### src/rtl/mips_pkg.sv
// Shared MIPS decode definitions: opcode/funct values, ALU encodings and the ID/EX control bundle.
package mips_pkg;

    localparam int unsigned XLEN     = 32;
    localparam int unsigned REG_AW   = 5;
    localparam int unsigned NUM_REGS = 32;
    localparam int unsigned ALU_W    = 3;
    localparam int unsigned OP_W     = 6;

    localparam logic [OP_W-1:0] OP_RTYPE = 6'b000000;
    localparam logic [OP_W-1:0] OP_LW    = 6'b100011;
    localparam logic [OP_W-1:0] OP_SW    = 6'b101011;
    localparam logic [OP_W-1:0] OP_BEQ   = 6'b000100;
    localparam logic [OP_W-1:0] OP_ADDI  = 6'b001000;

    localparam logic [OP_W-1:0] FN_ADD = 6'b100000;
    localparam logic [OP_W-1:0] FN_SUB = 6'b100010;
    localparam logic [OP_W-1:0] FN_AND = 6'b100100;
    localparam logic [OP_W-1:0] FN_OR  = 6'b100101;
    localparam logic [OP_W-1:0] FN_SLT = 6'b101010;

    localparam logic [ALU_W-1:0] ALU_AND = 3'b000;
    localparam logic [ALU_W-1:0] ALU_OR  = 3'b001;
    localparam logic [ALU_W-1:0] ALU_ADD = 3'b010;
    localparam logic [ALU_W-1:0] ALU_SUB = 3'b110;
    localparam logic [ALU_W-1:0] ALU_SLT = 3'b111;

    typedef struct packed {
        logic             reg_write;
        logic             mem_to_reg;
        logic             mem_write;
        logic             alu_src;
        logic             reg_dst;
        logic             branch;
        logic [ALU_W-1:0] alu_control;
    } ctrl_t;

    localparam ctrl_t CTRL_BUBBLE = '0;

    // Main + ALU decoder; anything not recognised becomes a bubble.
    function automatic ctrl_t decode_ctrl(input logic [OP_W-1:0] op, input logic [OP_W-1:0] funct);
        ctrl_t c;
        c = CTRL_BUBBLE;
        case (op)
            OP_RTYPE: begin
                case (funct)
                    FN_ADD:  c.alu_control = ALU_ADD;
                    FN_SUB:  c.alu_control = ALU_SUB;
                    FN_AND:  c.alu_control = ALU_AND;
                    FN_OR:   c.alu_control = ALU_OR;
                    FN_SLT:  c.alu_control = ALU_SLT;
                    default: c.alu_control = ALU_AND;
                endcase
                if (funct == FN_ADD || funct == FN_SUB || funct == FN_AND ||
                    funct == FN_OR  || funct == FN_SLT) begin
                    c.reg_write = 1'b1;
                    c.reg_dst   = 1'b1;
                end
            end
            OP_LW: begin
                c.reg_write   = 1'b1;
                c.alu_src     = 1'b1;
                c.mem_to_reg  = 1'b1;
                c.alu_control = ALU_ADD;
            end
            OP_SW: begin
                c.mem_write   = 1'b1;
                c.alu_src     = 1'b1;
                c.alu_control = ALU_ADD;
            end
            OP_BEQ: begin
                c.branch      = 1'b1;
                c.alu_control = ALU_SUB;
            end
            OP_ADDI: begin
                c.reg_write   = 1'b1;
                c.alu_src     = 1'b1;
                c.alu_control = ALU_ADD;
            end
            default: c = CTRL_BUBBLE;
        endcase
        return c;
    endfunction

endpackage

### src/rtl/regfile.sv
// 32x32 register file, two combinational read ports, one write port; $0 is hardwired to zero.
// Optional write-through of the writeback port onto the read ports when FORWARD_WB_EN is defined.
module regfile
    import mips_pkg::*;
#(
    parameter logic [XLEN-1:0] RESET_VAL = '0
) (
    input  logic              clk,
    input  logic              rst,
    input  logic [REG_AW-1:0] ra1,
    input  logic [REG_AW-1:0] ra2,
    output logic [XLEN-1:0]   rd1_c,
    output logic [XLEN-1:0]   rd2_c,
    input  logic              we,
    input  logic [REG_AW-1:0] wa,
    input  logic [XLEN-1:0]   wd
);

    logic [XLEN-1:0] mem [NUM_REGS];
    logic            wr_en;

    assign wr_en = we && (wa != '0);

    always_ff @(posedge clk) begin
        if (rst) begin
            for (int i = 0; i < int'(NUM_REGS); i++) begin
                mem[i] <= RESET_VAL;
            end
        end else if (wr_en) begin
            mem[wa] <= wd;
        end
    end

    // Read ports: $0 override applied last so it wins over any forwarding.
    always_comb begin
        rd1_c = mem[ra1];
        rd2_c = mem[ra2];
`ifdef FORWARD_WB_EN
        if (wr_en && (wa == ra1)) rd1_c = wd;
        if (wr_en && (wa == ra2)) rd2_c = wd;
`endif
        if (ra1 == '0) rd1_c = '0;
        if (ra2 == '0) rd2_c = '0;
    end

endmodule

### src/rtl/decode.sv
// MIPS ID stage: instruction decode, register-file read and the ID/EX pipeline register.
// Define FORWARD_WB_EN to make same-cycle writeback visible to the register reads.
module decode
    import mips_pkg::*;
#(
    parameter logic [31:0] REG_RESET_VAL = 32'h0
) (
    input  logic              clk,
    input  logic              rst,
    input  logic [31:0]       InstrD,
    input  logic [31:0]       PCD,
    input  logic [31:0]       PCPlus4D,
    input  logic              stallD,
    input  logic              flushE,
    input  logic              RegWriteW,
    input  logic [4:0]        WriteRegW,
    input  logic [31:0]       ResultW,
    output logic [31:0]       RD1E,
    output logic [31:0]       RD2E,
    output logic [31:0]       ImmExtE,
    output logic [4:0]        RsE,
    output logic [4:0]        RtE,
    output logic [4:0]        RdE,
    output logic [31:0]       PCE,
    output logic [31:0]       PCPlus4E,
    output logic              RegWriteE,
    output logic              MemtoRegE,
    output logic              MemWriteE,
    output logic              ALUSrcE,
    output logic              RegDstE,
    output logic              BranchE,
    output logic [2:0]        ALUControlE
);

    logic [REG_AW-1:0] rs_d;
    logic [REG_AW-1:0] rt_d;
    logic [REG_AW-1:0] rd_d;
    logic [XLEN-1:0]   rd1_d;
    logic [XLEN-1:0]   rd2_d;
    logic [XLEN-1:0]   imm_ext_d;
    ctrl_t             ctrl_d;
    ctrl_t             ctrl_e;

    assign rs_d      = InstrD[25:21];
    assign rt_d      = InstrD[20:16];
    assign rd_d      = InstrD[15:11];
    assign imm_ext_d = {{16{InstrD[15]}}, InstrD[15:0]};

    always_comb begin
        ctrl_d = CTRL_BUBBLE;
        ctrl_d = decode_ctrl(InstrD[31:26], InstrD[5:0]);
    end

    regfile #(
        .RESET_VAL (REG_RESET_VAL)
    ) u_regfile (
        .clk   (clk),
        .rst   (rst),
        .ra1   (rs_d),
        .ra2   (rt_d),
        .rd1_c (rd1_d),
        .rd2_c (rd2_d),
        .we    (RegWriteW),
        .wa    (WriteRegW),
        .wd    (ResultW)
    );

    // ID/EX register: reset and flush both load a full bubble, stall holds.
    always_ff @(posedge clk) begin
        if (rst || flushE) begin
            RD1E     <= '0;
            RD2E     <= '0;
            ImmExtE  <= '0;
            RsE      <= '0;
            RtE      <= '0;
            RdE      <= '0;
            PCE      <= '0;
            PCPlus4E <= '0;
            ctrl_e   <= CTRL_BUBBLE;
        end else if (!stallD) begin
            RD1E     <= rd1_d;
            RD2E     <= rd2_d;
            ImmExtE  <= imm_ext_d;
            RsE      <= rs_d;
            RtE      <= rt_d;
            RdE      <= rd_d;
            PCE      <= PCD;
            PCPlus4E <= PCPlus4D;
            ctrl_e   <= ctrl_d;
        end
    end

    assign RegWriteE   = ctrl_e.reg_write;
    assign MemtoRegE   = ctrl_e.mem_to_reg;
    assign MemWriteE   = ctrl_e.mem_write;
    assign ALUSrcE     = ctrl_e.alu_src;
    assign RegDstE     = ctrl_e.reg_dst;
    assign BranchE     = ctrl_e.branch;
    assign ALUControlE = ctrl_e.alu_control;

endmodule

### config.mk
export PLATFORM = asap7
export DESIGN_NAME = decode
export DESIGN_NICKNAME = d
export VERILOG_FILES = /design/src/rtl/mips_pkg.sv /design/src/rtl/regfile.sv /design/src/rtl/decode.sv
export SDC_FILE = /design/constraint.sdc
export NUM_CORES = 2
export LEC_CHECK = 0
export BUFFER_PORTS_ARGS = -buffer_cell BUFx4_ASAP7_75t_R
export CAP_MARGIN = 15
export CORE_AREA = 0.8 0.8 42 42.2
export CORNER = TC
export CTS_CLUSTER_DIAMETER = 50
export DETAILED_ROUTE_END_ITERATION = 7
export DIE_AREA = 0 0 42.8 43
export PLACE_DENSITY_LB_ADDON = 0.05
export SETUP_SLACK_MARGIN = 40.0
export SLEW_MARGIN = 5
export SYNTH_ARGS = -nofsm -noshare
export SYNTH_HDL_FRONTEND = slang
export SYNTH_SLANG_ARGS = --single-unit
### constraint.sdc
# times in ps, capacitances in fF
create_clock -name clk -period 575 [get_ports clk]
set_input_delay 115 -clock clk [delete_from_list [all_inputs] [get_ports clk]]
set_output_delay 115 -clock clk [all_outputs]
set_load 5 [all_outputs]
==> impl_metrics.ini <==
[global_routing]
grt_max_degree = 121
grt_pass1_vias = 63060
grt_pass1_wl_um = 41930
grt_usage_pct = 18.85
grt_overflow = 0

[place]
placed_cell_area_um2 = 960.5
io_buffers = 321
dp_hpwl_um = 18180
place_congestion = 0.5963
placed_cells = 7777

[logic_synthesis]
synthTopCellsByArea = DFFHQNx1, OA21x2, OAI21x1
syn_area_um2 = 958.6
yosysTopAreaCell = DFFHQNx1
synthCells = 7757
avgSynthCellArea_um2 = 0.1236
yosys_warnings = 1
synth_top_area_share_pct = 35.13
yosysSeqAreaShare_pct = 35.13
yosysUniqueCellTypes = 33
synth_nets = 7895
synth_seq_cells = 1155

[layout]
layout_common_cells = DFFHQNx1, OA21x2, OAI21x1, OA211x2, NAND2x1
diodes = 0
multi_input_area_um2 = 523.4
final_common_cell = DFFHQNx1
drive_gt1_share_pct = 39.21
nFillCells = 8995
nets = 7603
syn2layout_area_growth_pct = 3.209
stdcell_area_um2 = 989.4
instances_no_fill = 7896
seq_area_um2 = 336.8
finish.utilization_pct = 58.20

[clock_tree]
cts_max_level = 3
postCtsHoldBufs = 0
cts_tree = built
postCtsSetupRepairBufs = 0
clk_latency_ps = 110
root_buffer = BUFx8
clockBufferDepth = 3
cts_resized = 0
path_clk_slew_ps = 15
numCtsBuffers = 68
cts.sinks = 1155

[detailed_routing]
drt-initial-drc-count = 1944
viasPerCell = 9.766
wirelength_um = 30140
ant_nets = 0
wl_per_cell_um = 3.817
via_count = 77110
drc = 0
dr.pass1.iters = 4

[power_and_ir_drop]
p_per_area_nw_per_um2 = 5217
p_leak_nw = 1009
total_power_mw = 5.162
vdd_drop_max_v = 0.002675

[critical_path]
startpoint_type = input pin
cp_max_fo = 58
crit_type = input pin to flop
cp.arrival_ps = 529
timing.critical_path.required_ps = 664
endpoint_kind = flop

[status]
violations = slew limit
outcome = finished with violations

[sta]
slew_headroom_pct = -59.17
finalSetupViolCount = 0
fin_crit_ps = 440.6
hold_violations = 0
min_period_over_period_pct = 76.62
final.setup.tns_ps = 0
maxSlewViolCount = 109
max_freq_mhz = 2270
worst_pin_slew_ps = 509.3
skew_ps = 11.23
rsz0062_at_grt = false

[floorplanning]
ios = 322
die_w_um = 42.80
dieArea_um2 = 1840
core_um2 = 1700
rows = 153
fp.dieH_um = 43
start_util_pct = 56.39

[min_path]
hp-class = input pin to flop

[run]
max_cap_violations = 0
==> kinds of logic (layout without fill, tap and decap cells) <==
kind of cell	Yosys count	in the layout	share of synthesized area (%)
buffers and inverters	1579	1335	10.27
DFF	1155	1155	35.13
AOI/OAI and AO/OA	3571	3571	41.07
and+or+nand+nor	1452	1452	13.53
==> through the flow <==
| step | hold WS, ps | worst slack, ps |
|---|---|---|
| 5_1_grt | 49.24 | 153.9 |
| 4_1_cts | 45.69 | 186.7 |
| 2_1_floorplan | 57.36 | 207.6 |
| 3_5_place_dp | 60.20 | 71.80 |
| 3_3_place_gp | 59.65 | 80.92 |
| 6_report | 56.98 | 134.4 |
==> sequential cells by signal, indices dropped and copies added (netlist names), 3 cells and up <==
name           cells
PCPlus4E          32
PCE               32
RsE                5
ALUControlE        3
RD1E              32
u_regfile.mem    992
RtE                5
ImmExtE           16
RD2E              32
==> worst paths after layout <==
path / from / end / slack (ps) / cells past startpoint
max: rst / u_regfile.mem[28][10] / 134 / 8
min: flushE / MemWriteE / 57 / 3
max reg2reg: u_regfile.mem[23][23] / RD2E[23] / 306 / 6
min reg2reg: RegWriteE / RegWriteE / 60 / 1
==> report_power, final <==
| part | leakage (nW) | internal (mW) | switching, mW |
|---|---|---|---|
| Combinational | 712 | 0.338 | 0.471 |
| Clock | 42.9 | 0.993 | 0.887 |
| Sequential | 254 | 2.44 | 0.0316 |
| Total | 1010 | 3.77 | 1.39 |
==> cell usage after synthesis <==
library cell,instances
INVx3,2
AOI221x1,2
AND3x1,17
NAND2x2,1
BUFx3,121
NAND3x1,1
AND2x2,159
NOR2x1,55
OAI22x1,20
OAI21x1,916
BUFx2,763
AND4x1,2
OA21x2,1127
NAND2x1,820
AO33x2,16
AOI22x1,47
OR4x1,146
AO221x1,34
AO21x1,349
OR5x1,9
INVx2,2
AND5x1,1
INVx1,672
DFFHQNx1,1155
AO32x1,185
AOI211x1,4
OR3x1,136
BUFx6f,11
AOI21x1,2
OA211x2,869
AND2x4,1
BUFx4f,8
OR2x2,104
==> layer usage <==
| layer | GRT usage, % | wire (um) |
|---|---|---|
| M2 | 45.02 | 10290 |
| M3 | 37.67 | 14130 |
| M4 | 5.380 | 4723 |
| M5 | 3.846 | 950 |
| M6 | 0.09023 | 42 |
| M7 | 0 | 0 |
==> critical path, cell delays in order <==
cell,delay (ps)
BUFx12,30
INVx3,31
AND2x4,40
NAND2x1,50
NOR2x1,74
NAND2x1,35
BUFx3,47
OA21x2,39
==> cell type report <==
class | count | area share, %
sequential | 1155 | 34.04
timing repair buffer | 541 | 6.044
clock buffer | 109 | 2.766
inverter | 676 | 3.015
clock inverter | 9 | 0.1017
tap | 383 | 1.129
multi-input combinational | 5023 | 52.90
(Power assumes the default switching activity.)
